File: config.mk
export PLATFORM = asap7
export DESIGN_NAME = fix_msg_composer
export DESIGN_NICKNAME = d
export VERILOG_FILES = /design/src/rtl/fix_msg_composer.sv
export SDC_FILE = /design/constraint.sdc
export NUM_CORES = 1
export LEC_CHECK = 0
export ABC_AREA = 1
export BUFFER_PORTS_ARGS = -buffer_cell BUFx4_ASAP7_75t_R
export CORE_MARGIN = 1.5
export CORE_UTILIZATION = 50
export CORNER = TC
export DETAILED_ROUTE_END_ITERATION = 8
export HOLD_SLACK_MARGIN = 15.0
export MAX_ROUTING_LAYER = M5
export PLACE_DENSITY = 0.82
export SLEW_MARGIN = 20
export SYNTH_ARGS = -nofsm -noshare
export SYNTH_HDL_FRONTEND = slang
export SYNTH_SLANG_ARGS = --single-unit
File: constraint.sdc
# times in ps, capacitances in fF
create_clock -name clk -period 790 [get_ports clk]
set_clock_uncertainty 10 [all_clocks]
set_input_delay 158 -clock clk [delete_from_list [all_inputs] [get_ports clk]]
set_output_delay 158 -clock clk [all_outputs]
set_load 5 [all_outputs]
File: src/rtl/fix_msg_composer.sv
// Outbound FIX 4.3 session message builder (Logon / Heartbeat / Logout).
// Streams ASCII bytes with valid/ready and fills in BodyLength(9) and CheckSum(10) itself.
//
// state   | meaning
// --------+-----------------------------------------------------------
// S_IDLE  | ready for send_i; bad type_i pulses err_o
// S_COUNT | size latched fields, convert BodyLength to decimal digits
// S_HDR   | emit "8=FIX.4.3" SOH "9=" len SOH
// S_BODY  | emit 35/34/49/52/56 (+98/108 for Logon)
// S_TRAIL | emit "10=" ccc SOH
// S_DONE  | pulse done_o and seq_inc_o, back to idle
module fix_msg_composer #(
  parameter int         VALUE_WIDTH    = 64,
  parameter int         TIME_WIDTH     = 168,
  parameter logic [3:0] TYPE_LOGON     = 4'hA,
  parameter logic [3:0] TYPE_HEARTBEAT = 4'h0,
  parameter logic [3:0] TYPE_LOGOUT    = 4'h5
) (
  input  logic                   clk,
  input  logic                   rst,
  input  logic                   send_i,
  input  logic [3:0]             type_i,
  input  logic [VALUE_WIDTH-1:0] seq_ascii_i,
  input  logic [VALUE_WIDTH-1:0] sender_id_i,
  input  logic [VALUE_WIDTH-1:0] target_id_i,
  input  logic [TIME_WIDTH-1:0]  send_time_i,
  input  logic [23:0]            hb_int_i,
  output logic                   ready_o,
  output logic [7:0]             data_o,
  output logic                   data_valid_o,
  input  logic                   data_ready_i,
  output logic                   done_o,
  output logic                   seq_inc_o,
  output logic                   err_o
);

  localparam int MAXW0 = (VALUE_WIDTH > TIME_WIDTH) ? VALUE_WIDTH : TIME_WIDTH;
  localparam int MAXW  = (MAXW0 > 80) ? MAXW0 : 80;
  localparam int IW    = $clog2(MAXW);
  localparam logic [7:0] SOH = 8'h01;

  typedef enum logic [2:0] {S_IDLE, S_COUNT, S_HDR, S_BODY, S_TRAIL, S_DONE} state_t;
  state_t state;

  logic [3:0]             type_q;
  logic [VALUE_WIDTH-1:0] seq_q, snd_q, tgt_q;
  logic [TIME_WIDTH-1:0]  time_q;
  logic [23:0]            hb_q;
  logic [7:0]             seq_len, snd_len, tgt_len, time_len, hb_len;
  logic                   cnt_first;
  logic [9:0]             blen_rem;
  logic [3:0]             dig_h, dig_t, dig_o;
  logic [4:0]             seg;
  logic [7:0]             r;
  logic                   emit_end, out_cks;
  logic [7:0]             cks;

  // Significant byte count: position of the highest non-zero byte.
  function automatic logic [7:0] nz_len(input logic [MAXW-1:0] v);
    logic [7:0] n;
    n = '0;
    for (int k = 0; k < MAXW/8; k++)
      if (v[8*k +: 8] != 8'h00) n = 8'(k+1);
    return n;
  endfunction

  function automatic logic [11:0] dec3(input logic [7:0] v);
    logic [7:0] m;
    logic [3:0] h, t;
    h = (v >= 8'd200) ? 4'd2 : (v >= 8'd100) ? 4'd1 : 4'd0;
    m = v - 8'(h) * 8'd100;
    t = '0;
    for (int k = 1; k < 10; k++)
      if (m >= 8'(10*k)) t = 4'(k);
    return {h, t, 4'(m - 8'(t) * 8'd10)};
  endfunction

  logic        is_logon;
  logic [7:0]  msg_char, seq_n, snd_n, tgt_n, time_n, hb_n, ndig;
  logic [9:0]  blen_calc;
  logic [11:0] cks_dig;
  logic [MAXW-1:0] src;
  logic [IW-1:0]   bsel;
  logic [7:0]  cur_byte, nxt_len;
  logic [4:0]  nxt_seg;

  always_comb begin
    is_logon = (type_q == TYPE_LOGON);
    msg_char = is_logon ? "A" : (type_q == TYPE_LOGOUT) ? "5" : "0";
    seq_n    = nz_len(MAXW'(seq_q));
    snd_n    = nz_len(MAXW'(snd_q));
    tgt_n    = nz_len(MAXW'(tgt_q));
    time_n   = nz_len(MAXW'(time_q));
    hb_n     = nz_len(MAXW'(hb_q));
    blen_calc = 10'd5 + 10'd3 + 10'(seq_n) + 10'd4 + 10'(snd_n) + 10'd4 + 10'(time_n)
              + 10'd4 + 10'(tgt_n) + 10'd1 + (is_logon ? 10'd10 + 10'(hb_n) : 10'd0);
    ndig     = (dig_h != 4'd0) ? 8'd3 : (dig_t != 4'd0) ? 8'd2 : 8'd1;
    cks_dig  = dec3(cks);
  end

  // Each segment is a right-aligned byte string; r counts down the bytes left in it.
  always_comb begin
    src = '0;
    case (seg)
      5'd0:  src = MAXW'({"8=FIX.4.3", SOH});
      5'd1:  src = MAXW'("9=");
      5'd2:  src = MAXW'({4'h3, dig_h, 4'h3, dig_t, 4'h3, dig_o});
      5'd4:  src = MAXW'({"35=", msg_char, SOH});
      5'd5:  src = MAXW'("34=");
      5'd6:  src = MAXW'(seq_q);
      5'd7:  src = MAXW'({SOH, "49="});
      5'd8:  src = MAXW'(snd_q);
      5'd9:  src = MAXW'({SOH, "52="});
      5'd10: src = MAXW'(time_q);
      5'd11: src = MAXW'({SOH, "56="});
      5'd12: src = MAXW'(tgt_q);
      5'd14: src = MAXW'({"98=0", SOH, "108="});
      5'd15: src = MAXW'(hb_q);
      5'd17: src = MAXW'("10=");
      5'd18: src = MAXW'({4'h3, cks_dig[11:8], 4'h3, cks_dig[7:4], 4'h3, cks_dig[3:0]});
      default: src = MAXW'(SOH);
    endcase
    bsel     = IW'({r, 3'b000} - 11'd8);
    cur_byte = src[bsel +: 8];

    // Empty fields are jumped over so the stream never bubbles.
    nxt_seg = seg + 5'd1;
    case (seg)
      5'd5:  if (seq_len == 8'd0)  nxt_seg = 5'd7;
      5'd7:  if (snd_len == 8'd0)  nxt_seg = 5'd9;
      5'd9:  if (time_len == 8'd0) nxt_seg = 5'd11;
      5'd11: if (tgt_len == 8'd0)  nxt_seg = 5'd13;
      5'd13: if (!is_logon)        nxt_seg = 5'd17;
      5'd14: if (hb_len == 8'd0)   nxt_seg = 5'd16;
      default: ;
    endcase
    case (nxt_seg)
      5'd1:                    nxt_len = 8'd2;
      5'd2:                    nxt_len = ndig;
      5'd4:                    nxt_len = 8'd5;
      5'd5, 5'd17, 5'd18:      nxt_len = 8'd3;
      5'd6:                    nxt_len = seq_len;
      5'd7, 5'd9, 5'd11:       nxt_len = 8'd4;
      5'd8:                    nxt_len = snd_len;
      5'd10:                   nxt_len = time_len;
      5'd12:                   nxt_len = tgt_len;
      5'd14:                   nxt_len = 8'd9;
      5'd15:                   nxt_len = hb_len;
      default:                 nxt_len = 8'd1;
    endcase
  end

  always_ff @(posedge clk) begin
    if (rst) begin
      state        <= S_IDLE;
      ready_o      <= 1'b1;
      data_o       <= '0;
      data_valid_o <= 1'b0;
      done_o       <= 1'b0;
      seq_inc_o    <= 1'b0;
      err_o        <= 1'b0;
      cnt_first    <= 1'b0;
      seg          <= '0;
      r            <= '0;
      emit_end     <= 1'b0;
      out_cks      <= 1'b0;
      cks          <= '0;
    end else begin
      done_o    <= 1'b0;
      seq_inc_o <= 1'b0;
      err_o     <= 1'b0;
      case (state)
        S_IDLE: if (send_i) begin
          if (type_i == TYPE_LOGON || type_i == TYPE_HEARTBEAT || type_i == TYPE_LOGOUT) begin
            type_q    <= type_i;
            seq_q     <= seq_ascii_i;
            snd_q     <= sender_id_i;
            tgt_q     <= target_id_i;
            time_q    <= send_time_i;
            hb_q      <= hb_int_i;
            ready_o   <= 1'b0;
            cnt_first <= 1'b1;
            state     <= S_COUNT;
          end else begin
            err_o <= 1'b1;
          end
        end
        S_COUNT: begin
          if (cnt_first) begin
            seq_len   <= seq_n;
            snd_len   <= snd_n;
            tgt_len   <= tgt_n;
            time_len  <= time_n;
            hb_len    <= hb_n;
            blen_rem  <= blen_calc;
            dig_h     <= '0;
            dig_t     <= '0;
            cnt_first <= 1'b0;
          end else if (blen_rem >= 10'd100) begin
            blen_rem <= blen_rem - 10'd100;
            dig_h    <= dig_h + 4'd1;
          end else if (blen_rem >= 10'd10) begin
            blen_rem <= blen_rem - 10'd10;
            dig_t    <= dig_t + 4'd1;
          end else begin
            dig_o    <= blen_rem[3:0];
            seg      <= '0;
            r        <= 8'd10;
            emit_end <= 1'b0;
            cks      <= '0;
            state    <= S_HDR;
          end
        end
        S_HDR, S_BODY, S_TRAIL: begin
          if (data_valid_o && data_ready_i && out_cks) cks <= cks + data_o;
          if (!data_valid_o || data_ready_i) begin
            if (emit_end) begin
              data_valid_o <= 1'b0;
              done_o       <= 1'b1;
              seq_inc_o    <= 1'b1;
              state        <= S_DONE;
            end else begin
              data_o       <= cur_byte;
              data_valid_o <= 1'b1;
              out_cks      <= (seg <= 5'd16);
              if (r == 8'd1) begin
                seg      <= nxt_seg;
                r        <= nxt_len;
                emit_end <= (seg == 5'd19);
                state    <= (nxt_seg >= 5'd17) ? S_TRAIL : (nxt_seg >= 5'd4) ? S_BODY : S_HDR;
              end else begin
                r <= r - 8'd1;
              end
            end
          end
        end
        S_DONE: begin
          ready_o <= 1'b1;
          state   <= S_IDLE;
        end
        default: state <= S_IDLE;
      endcase
    end
  end

endmodule

# == Word level (Yosys, flattened, before mapping) ==
# Cells that the tools add are included.
# word_totals
reg_bits,489
out_inout_bits,13
elab_cells,343
# classes
addsub,20
multipliers,2
order_cmp,16
eq_ne,53
n_shift,1
n_mux,125
n_bitwise,9
n_reduce_logical,90
# ops
operator,n
$pmux W168 S16,1
$mux W8,53
$reduce_bool A8 Y1,48
$shiftx A168 B9 Y8,1
$pmux W8 S11,1
$eq A5 B4 Y1 const B,15
$mux W5,12
$mux W4,11
$eq A5 B3 Y1 const B,8
$logic_not A8 Y1,5
$ge A8 B7 Y1 const B,4
$pmux W8 S2,2
$add A10 B8 Y10,3
$mux W10,3
$mux W3,10
$pmux W5 S6,1
$eq A5 B5 Y1 const B,5
$ge A8 B6 Y1 const B,3
$mux W1,21
$add A10 B3 Y10 const B,2
$ne A2 B2 Y1 const B,10
$add A4 B8 Y9 const A,2
$reduce_and A3 Y1,6
$ge A8 B5 Y1 const B,2
other kinds (52),87

# == Longest topological paths before layout ==
# Gate-level depths: netlist of the first run.
# logic_depth
word_depth,28
mapped_depth,26
mapped_depth_nobuf,25

# == Least setup slack after synthesis of the first run ==
# Ideal clock, no wire load.
# synth_path
path_type,register to register
from,reg cks[6]
to,reg data_o[2]
t_arrival_ps,631.6
required_ps,758.5
path_slack_ps,126.9
path_stages_with_launch,25
n_path_buf,0
path_cell_list,DFFHQNx1 > NOR2x2 > AOI21x1 > NOR2x2 > INVx3 > OAI21x1 > NAND2x1 > NOR2x1 > FAx1 > INVx1 > OAI21x1 > INVx1 > OAI21x1 > OAI21x1 > AOI21x1 > OAI21x1 > AOI21x1 > NAND2x2 > FAx1 > OR3x1 > AND5x1 > OR3x1 > AO21x1 > AO21x1 > AOI21x1
# synth_between
elab_chain_cells,19
# synth_lines
item,line,rtl
start: declaration,56,logic [7:0] cks;
start signal: assignment,215,if (data_valid_o && data_ready_i && out_cks) cks <= cks + data_o;
$ge A8 B7 Y1,70,h = (v >= 8'd200) ? 4'd2 : (v >= 8'd100) ? 4'd1 : 4'd0;
$mux W1,70,
$mux W2,70,
$mul A2 B5 Y6,71,m = v - 8'(h) * 8'd100;
$sub A8 B8 Y8,71,
$ge A8 B4 Y1,74,if (m >= 8'(10*k)) t = 4'(k);
$mux W1,74,
$mux W4 (8 in series),74,
$mul A4 B3 Y3,75,"return {h, t, 4'(m - 8'(t) * 8'd10)};"
$sub A4 B4 Y4,75,
$pmux W168 S16 *,104,case (seg)
$shiftx A168 B9 Y8 *,124,cur_byte = src[bsel +: 8];
end signal: assignment,223,data_o <= cur_byte;
end: declaration,29,"output logic [7:0] data_o,"
# Every way passes the cells marked *; elsewhere a longest branch is shown, timed or not.
# A chain may end at the register's enable or synchronous reset.

# == Final worst setup path of the first run ==
# layout_path
from,reg time_q[39]
to,reg blen_rem[6]
# layout_between
elab_chain_cells,24
# layout_lines
item,line,rtl
start: declaration,47,logic [TIME_WIDTH-1:0] time_q;
start signal: assignment,179,time_q <= send_time_i;
$reduce_bool A8 Y1,63,if (v[8*k +: 8] != 8'h00) n = 8'(k+1);
$mux W8 (17 in series),63,
net time_n[2],79,"logic [7:0] msg_char, seq_n, snd_n, tgt_n, time_n, hb_n, ndig;"
$add A10 B8 Y10,95,blen_calc = 10'd5 + 10'd3 + 10'(seq_n) + 10'd4 + 10'(snd_n) + 10'd4 + 10'(time_n)
$add A10 B3 Y10,96,+ 10'd4 + 10'(tgt_n) + 10'd1 + (is_logon ? 10'd10 + 10'(hb_n) : 10'd0);
$add A10 B8 Y10,96,
$add A10 B1 Y10,96,
$add A10 B9 Y10,96,
$mux W10,189,if (cnt_first) begin
end signal: assignment,195,blen_rem <= blen_calc;
end signal: assignment,200,blen_rem <= blen_rem - 10'd100;
end signal: assignment,203,blen_rem <= blen_rem - 10'd10;
end: declaration,51,logic [9:0] blen_rem;
# The timed path passes the listed nets, and every way through them passes these cells.

==> impl_metrics.json, run 1 <==
{
  "synthSimpleGateAreaFrac_pct": 25.6,
  "tns_ps": 0,
  "synth_xor_area_share_pct": 0.937,
  "grt_usage_pct": 18.6,
  "synth-seq-cells": 468,
  "cts_max_level": 1,
  "grt_pass1_vias": 26300,
  "io_pins": 405,
  "hold_viol": 0,
  "rsz0062_at_grt": "no",
  "status": "completed",
  "netlist_area_um2": 359,
  "grt-ovfl-total": 0,
  "drt_iter0_markers": 946,
  "startpoint": "time_q[39]$_DFFE_PP_",
  "crit_type": "reg -> reg",
  "worstPathMaxFanout": 3,
  "slew_viol_final": 0,
  "fillCellCount": 3641,
  "synth_top_area_cell": "DFFHQNx1",
  "via_per_inst": 8.53,
  "synth_warnings": 1,
  "diodes": 0,
  "ys_seq_area_share_pct": 38.0,
  "grt_pass1_wl_um": 15900,
  "ys_async_sr_fraction_pct": 0,
  "final_core_util_pct": 57.9,
  "synth_top_area_share_pct": 38.0,
  "grt_max_degree": 238,
  "max_freq_mhz": 1390,
  "synth_area_leaders": "DFFHQNx1 38%, AO21x1 12%, NOR2x1 7.6%",
  "die-area_um2": 889,
  "hpwlAfterDp_um": 8760,
  "fin_area_um2": 410,
  "synthAdderAreaFrac_pct": 1.14,
  "cts.sinks": 468,
  "layout-drive-gt1-share_pct": 22.6,
  "avgSynthCellArea_um2": 0.120,
  "cellPowerDensity_nw_per_um2": 9310,
  "drt_first_pass_iters": 6,
  "cts_tree": "built",
  "die_w_um": 29.8,
  "wire_per_inst_um": 3.16,
  "relSlewSlack_pct": 19.4,
  "cts_setup_buffers": 0,
  "clock_path_buffers": 3,
  "synth-compound-area-share_pct": 25.5,
  "ant_nets": 0,
  "crit_required_ps": 870,
  "core-area_um2": 709,
  "io_buffers": 404,
  "cp.arrival_ps": 797,
  "worstSetupEndpointType": "flip-flop",
  "cts_root_buf": "BUFx8",
  "multi_input_area_um2": 191,
  "hp-start": "seq_len[0]$_DFFE_PP_",
  "critPathMostFrequentCell": "INVx1",
  "period_needed_ps": 717,
  "drc_errors": 0,
  "clk_pin_slew_ps": 19,
  "hold_class": "reg -> reg",
  "vias": 30100,
  "cap_violations": 0,
  "nets": 3677,
  "synth.distinct_cells": 40,
  "cts-buffers-inserted": 25,
  "crit_path_cell_trace": "INVx1 > OR4x1 > OR5x1 > INVx1 > AND3x1 > OA21x2 > OA21x2 > INVx1 > FAx1 > INVx1 > FAx1 > FAx1 > INVx1 > NOR2x1 > FAx1 > INVx1 > AO21x1 > OA211x2 > OA21x2 > AO21x1",
  "worst_slew_pin_slew_ps": 258,
  "place_congestion": 0.748,
  "place_area_um2": 397,
  "die_y_um": 29.8,
  "ys_top_cells_by_count": "493 x AO21x1, 468 x DFFHQNx1, 395 x INVx1",
  "start_util_pct": 50.7,
  "area_delta_synth_final_pct": 14.2,
  "rows": 98,
  "finalSetupViolCount": 0,
  "post_cts_resized": 0,
  "cp_slowest_cell": "FAx1",
  "fin_crit_sh_pct": 90.7,
  "synth_flop_cell": "DFFHQNx1",
  "synth_nets": 3404,
  "timing.rr.start": "time_q[39]$_DFFE_PP_",
  "finalWirelength_um": 11200,
  "leakage_nw": 370,
  "synthCells": 2992,
  "synth_comb_area_leader": "simple AND/OR/NAND/NOR gates",
  "ir_worst_vdd_mv": 3.87,
  "holdBufCountCts": 0,
  "crit_path_max_incr_delay_ps": 82,
  "insertion_delay_ps": 104,
  "synth.most_common_cell": "AO21x1",
  "worstSetupStartpointType": "flip-flop",
  "ff_latch_area_um2": 136
}
==> per-stage QoR <==
stage / power, mW / instances / setup slack, ps / hold slack [ps]
2_1_floorplan: 2.94 / 2992 / 127 / 41.4
3_5_place_dp: 3.24 / 3482 / 79.9 / 42.9
3_3_place_gp: 3.22 / 3482 / 89.0 / 43.1
4_1_cts: 3.78 / 3528 / 79.1 / 43.2
5_1_grt: 3.90 / 3530 / 43.6 / 45.7
6_report: 3.82 / 3530 / 73.1 / 43.8
==> layer usage <==
layer | wire length (µm) | part of all wire [%] | GRT usage [%]
M7 | 0 | 0 | -
M5 | 588 | 5.3 | 4.21
M2 | 3630 | 33 | 32.6
M3 | 5230 | 47 | 28.7
M6 | 0 | 0 | -
M4 | 1700 | 15 | 4.20
==> logic make-up after synthesis <==
group | Yosys count
and+or+nand+nor | 1002
AOI/OAI and AO/OA | 889
buffers and inverters | 592
DFF | 468
xor gates and xnor gates | 21
adders and majority gates | 20
==> critical path, delay by kind of cell, from the launching register on <==
family          cells  cell delay (ps)
fa+ha+maj           4              232
compound gates      6              147
simple gates        4              144
buf+inv             6              120
flops               1               51
==> where the power goes <==
group,internal [mW],switching (mW)
Clock,0.301,0.268
Sequential,1.32,0.315
Combinational,0.740,0.876
==> layout by cell type, fill, tap and decap left out, drive strengths merged, types with 71 or more instances in the layout <==
cell    count
AND2       82
DFFHQN    468
AND3      251
OR3        81
OA21       71
INV       420
NAND2     106
BUF       462
AO21      494
NOR2      317
==> state kept, by name (all words and copies together) (netlist names), 5 cells and up <==
name / count
tgt_q: 64
r: 8
cks: 8
blen_rem: 10
seg: 5
data_o: 8
time_q: 168
seq_q: 64
time_len: 5
hb_q: 24
snd_q: 64
==> cell type report <==
cell class / instances / share of cell area (%)
multi-input combinational: 1932 / 46.6
clock inverter: 13 / 0.433
tap: 246 / 1.75
sequential: 468 / 33.3
timing repair buffer: 429 / 11.0
clock buffer: 33 / 2.59
inverter: 409 / 4.44
==> final timing paths <==
kind | endpoint | depth (start not counted) | slack (ps)
worst max-delay path | blen_rem[6]$_DFFE_PP_ | 20 | 73
worst min-delay path | seq_len[0]$_DFFE_PP_ | 1 | 44
worst max register to register | blen_rem[6]$_DFFE_PP_ | 20 | 73
worst min register to register | seq_len[0]$_DFFE_PP_ | 1 | 44
Power figures use the tool's default switching activity.
==> run 2, diff against run 1 <==
- ABC_AREA: 1 -> default
==> impl_metrics.json, run 2 <==
{
  "hold_class": "reg -> reg",
  "synth_xor_area_share_pct": 1.55,
  "synthAdderAreaFrac_pct": 1.30,
  "io_buffers": 404,
  "synth_nets": 3112,
  "synthCells": 2700,
  "startpoint": "cks[2]$_SDFFE_PP0P_",
  "synth_top_area_cell": "DFFHQNx1",
  "drc_errors": 0,
  "drt_first_pass_iters": 4,
  "synthSimpleGateAreaFrac_pct": 24.2,
  "die_y_um": 29.6,
  "via_per_inst": 8.62,
  "clock_path_buffers": 3,
  "place_congestion": 0.717,
  "synth.most_common_cell": "AO21x1",
  "synth_area_leaders": "DFFHQNx1 39%, AO21x1 12%, NOR2x1 11%",
  "grt_pass1_vias": 25200,
  "route.m4.wl_um": 1410,
  "cellPowerDensity_nw_per_um2": 8330,
  "synth_top_area_share_pct": 38.7,
  "worst_slew_pin_slew_ps": 240,
  "fillCellCount": 3404,
  "synth_warnings": 1,
  "cap_violations": 0,
  "holdBufCountCts": 0,
  "worstPathMaxFanout": 13,
  "critPathMostFrequentCell": "AND3x1",
  "cp.arrival_ps": 831,
  "ys_async_sr_fraction_pct": 0,
  "cts_tree": "built",
  "r2r.worst_path.cells": 20,
  "synth_comb_area_leader": "compound AO/OA/AOI/OAI gates",
  "final_common_cell": "AO21x1",
  "ff_latch_area_um2": 136,
  "tns_ps": 0,
  "top_register": "time_q",
  "multi_input_area_um2": 197,
  "die-area_um2": 875,
  "post_cts_resized": 0,
  "leakage_nw": 370,
  "vias": 27900,
  "largest_register_ffs": 168,
  "synth_flop_cell": "DFFHQNx1",
  "hpwlAfterDp_um": 8080,
  "hold_depth": 1,
  "crit_type": "reg -> reg",
  "core-area_um2": 694,
  "area_delta_synth_final_pct": 13.8,
  "cts_max_level": 1,
  "crit_required_ps": 862,
  "synth-compound-area-share_pct": 28.6,
  "clk_pin_slew_ps": 18,
  "fin_crit_sh_pct": 96.0,
  "hp-start": "type_q[3]$_DFFE_PP_",
  "insertion_delay_ps": 108,
  "ir_worst_vdd_mv": 3.30,
  "layout_common_cells": "498 x AO21x1, 467 x DFFHQNx1, 430 x NOR2x1, 404 x BUFx4, 111 x INVx1",
  "crit_path_cell_trace": "AND3x1 > OR3x1 > OAI21x1 > FAx1 > INVx1 > AND3x1 > OR5x1 > AO31x2 > OA221x2 > OA31x2 > NOR2x2 > NAND2x1 > FAx1 > OA222x2 > AND3x1 > AO21x1 > OA211x2 > OR3x1 > AOI21x1 > OA211x2",
  "synth.distinct_cells": 52,
  "period_needed_ps": 758,
  "grt_pass1_wl_um": 14700,
  "rsz0062_at_grt": "no",
  "grt_max_degree": 63,
  "relSlewSlack_pct": 25.1,
  "wl_m3_um": 4880,
  "power_mw": 3.35,
  "netlist_area_um2": 353,
  "rows": 97,
  "crit_path_max_incr_delay_ps": 99,
  "drt_iter0_markers": 831,
  "hold_viol": 0,
  "cts_setup_buffers": 0,
  "nets": 3387,
  "slew_viol_final": 0,
  "finalSetupViolCount": 0,
  "finalWirelength_um": 10300,
  "grt-ovfl-total": 0,
  "ant_nets": 0,
  "status": "completed",
  "start_util_pct": 50.8,
  "ys_top_cells_by_count": "498 x AO21x1, 468 x DFFHQNx1, 430 x NOR2x1",
  "cp_slowest_cell": "DFFHQNx1",
  "max_freq_mhz": 1320,
  "cts_root_buf": "BUFx8",
  "cts.sinks": 468,
  "wire_per_inst_um": 3.17,
  "die_w_um": 29.6,
  "worstSetupStartpointType": "flip-flop",
  "timing.rr.start": "cks[2]$_SDFFE_PP0P_",
  "io_pins": 405,
  "ys_seq_area_share_pct": 38.7,
  "synth-seq-cells": 468,
  "diodes": 0,
  "grt_usage_pct": 17.4,
  "worstSetupEndpointType": "flip-flop",
  "cts-buffers-inserted": 26,
  "layout-drive-gt1-share_pct": 32.6,
  "m2Wirelength_um": 3350,
  "avgSynthCellArea_um2": 0.131
}
-- run 2: changes by cell type in the layout (fill, tap and decap cells not counted), moves of 18 or more --
cell,change
INVx1,-283
OA211x2,+59
OA22x2,+66
AO22x1,-18
OAI21x1,-24
OA222x2,+29
OR3x1,-25
AND3x1,-193
OR2x2,+47
NOR2x1,+117
AOI21x1,-37
AO32x1,-38
-- run 2: cells by family after synthesis --
logic type,Yosys count
AO/OA/AOI/OAI,939
XOR/XNOR,34
adder cells (fa/ha/maj),24
buffers and inverters,307
flip-flops,468
AND/OR/NAND/NOR,928
-- run 2: stage by stage --
| step | cell area (µm²) | setup slack (ps) | cells | util, % | hold WS, ps |
|---|---|---|---|---|---|
| 6_report | 402 | 31.8 | 3237 | 57.9 | 46.0 |
| 5_1_grt | 402 | 12.1 | 3237 | 57.9 | 48.8 |
| 4_1_cts | 402 | 41.9 | 3237 | 57.9 | 45.6 |
| 3_5_place_dp | 390 | 46.9 | 3190 | 56.2 | 45.0 |
| 3_3_place_gp | 390 | 70.4 | 3190 | 56.2 | 44.2 |
| 2_1_floorplan | 353 | 93.9 | 2700 | - | 40.6 |
-- run 2: final cells by class --
| type | count | share of cell area [%] |
|---|---|---|
| multi-input cells | 1925 | 48.9 |
| flip-flops and latches | 468 | 34.0 |
| inverters | 114 | 1.25 |
| repair buffers | 440 | 11.3 |
| clock buffers | 36 | 2.40 |
| well taps | 243 | 1.76 |
| clock inverters | 11 | 0.414 |
-- run 2: report_power, final --
part	internal [mW]	switching (mW)
clock network	0.265	0.259
registers	1.33	0.380
logic	0.639	0.475
total	2.23	1.11
-- run 2: layer usage --
layer	up-vias	track usage, %	share of wire [%]
M7	-	-	0
M6	0	-	0
M5	0	4.72	6.1
M4	407	4.31	14
M3	2425	27.2	48
M2	14900	29.2	33
M1	10200	-	-
-- run 2: final timing paths --
kind                                 end  slack (ps)
setup reg to reg  data_o[2]$_SDFFE_PP0P_          32
hold / removal       type_q[3]$_DFFE_PP_          46
setup / recovery  data_o[2]$_SDFFE_PP0P_          32
hold reg to reg      type_q[3]$_DFFE_PP_          46
-- run 2: worst max-delay path, delay by kind of cell (launching register included) --
family	cells	cell delay [ps]
simple gates	8	257
buf+inv	1	27
flops	1	99
compound gates	9	244
fa+ha+maj	2	97
==> run 3, diff against run 2 <==
- PLACE_DENSITY: 0.82 -> default
- PLACE_DENSITY_LB_ADDON: default -> 0.1
==> impl_metrics.json, run 3 (synthesis gave the netlist of run 2 again) <==
{
  "status": "completed",
  "crit_path_max_incr_delay_ps": 95,
  "rsz0062_at_grt": "no",
  "rows": 97,
  "cts_setup_buffers": 0,
  "post_cts_resized": 0,
  "period_needed_ps": 748,
  "cts.sinks": 468,
  "core-area_um2": 694,
  "cts_tree": "built",
  "start_util_pct": 50.8,
  "wire_per_inst_um": 3.25,
  "io_buffers": 404,
  "finalWirelength_um": 10500,
  "cp.arrival_ps": 825,
  "vias": 27500,
  "holdBufCountCts": 0,
  "ir_worst_vdd_mv": 3.32,
  "critPathMostFrequentCell": "AND3x1",
  "grt_usage_pct": 18.0,
  "drt_first_pass_iters": 4,
  "top_register": "time_q",
  "cellPowerDensity_nw_per_um2": 8350,
  "grt_max_degree": 159,
  "cap_violations": 0,
  "insertion_delay_ps": 106,
  "nets": 3386,
  "relSlewSlack_pct": 16.3,
  "crit_type": "reg -> reg",
  "worstSetupStartpointType": "flip-flop",
  "max_freq_mhz": 1340,
  "diodes": 0,
  "final_common_cell": "AO21x1",
  "finalSetupViolCount": 0,
  "place_congestion": 0.711,
  "grt_pass1_wl_um": 15000,
  "fin_crit_sh_pct": 94.7,
  "cp_slowest_cell": "DFFHQNx1",
  "die_y_um": 29.6,
  "slew_viol_final": 0,
  "cts-buffers-inserted": 27,
  "io_pins": 405,
  "tns_ps": 0,
  "die_w_um": 29.6,
  "fin_cells": 3238,
  "die-area_um2": 875,
  "crit_required_ps": 867,
  "clk_pin_slew_ps": 18,
  "crit_path_cell_trace": "AND3x1 > NOR2x1 > OAI21x1 > FAx1 > AND3x1 > AO21x1 > OR5x1 > AO31x2 > OA221x2 > OA31x2 > NOR2x2 > NAND2x1 > FAx1 > OA222x2 > AND3x1 > AO21x1 > OA211x2 > OR3x1 > AOI21x1 > OA211x2",
  "drc_errors": 0,
  "hold_viol": 0,
  "worst_slew_pin_slew_ps": 268,
  "grt-ovfl-total": 0,
  "drt_iter0_markers": 1037,
  "grt_pass1_vias": 24700,
  "hold_class": "reg -> reg",
  "ant_nets": 0,
  "dp.cells": 3182,
  "worstPathMaxFanout": 12,
  "hpwlAfterDp_um": 8210,
  "area_delta_synth_final_pct": 14.5,
  "largest_register_ffs": 168,
  "clock_path_buffers": 3,
  "layout_common_cells": "498 x AO21x1, 467 x DFFHQNx1, 430 x NOR2x1, 404 x BUFx4, 111 x INVx1",
  "worstSetupEndpointType": "flip-flop",
  "cts_root_buf": "BUFx8",
  "leakage_nw": 377,
  "cts_max_level": 1,
  "via_per_inst": 8.51,
  "layout-drive-gt1-share_pct": 32.6
}
run 3: cell count changes in the layout (fill, tap and decap cells not counted), sizes merged:
cell     previous run  this run
BUF               476       477
CKINVDC             2         3
INV               123       122
run 3: path summary, 6_finish.rpt:
kind / from / end / slack, ps / depth (start not counted)
worst min register to register: dig_o[1]$_DFFE_PP_ / dig_o[1]$_DFFE_PP_ / 44 / 1
worst min-delay path: dig_o[1]$_DFFE_PP_ / dig_o[1]$_DFFE_PP_ / 44 / 1
worst max register to register: cks[4]$_SDFFE_PP0P_ / data_o[2]$_SDFFE_PP0P_ / 42 / 20
worst max-delay path: cks[4]$_SDFFE_PP0P_ / data_o[2]$_SDFFE_PP0P_ / 42 / 20
run 3: critical path: cells and delay by family, from the launching register on:
kind                       cells  cell delay [ps]
and+or+nand+nor                8              264
adders and majority gates      2               87
AOI/OAI and AO/OA             10              275
DFF                            1               95
run 3: layout make-up:
type	instances	area, µm²
Fill cell	3787	290
Multi-Input combinational cell	1925	197
Sequential cell	468	136
Timing Repair Buffer	438	46.5
Clock buffer	39	10.8
Tap cell	243	7.09
Inverter	114	5.03
Clock inverter	11	1.91
run 3: layer usage:
metal	GRT usage, %	routed length [µm]	part of all wire [%]
M7	-	0	0
M6	-	0	0
M5	3.86	518	4.9
M4	4.10	1250	12
M3	28.2	5020	48
M2	31.3	3730	35
run 3: power breakdown:
group,leakage [nW],switching [mW],internal [mW]
logic,251,0.470,0.640
registers,107,0.371,1.33
clock network,18.5,0.269,0.298
run 3: per-stage QoR:
stage	power, mW	hold slack (ps)	instance area (µm²)	utilization [%]	worst slack, ps
floorplan	2.59	40.6	353	-	93.9
global placement	2.80	44.2	389	56.1	66.7
detailed placement	2.81	44.4	389	56.1	47.5
CTS	3.37	44.6	402	57.9	46.5
global route	3.46	47.4	404	58.2	17.2
finish	3.38	43.9	404	58.2	41.8
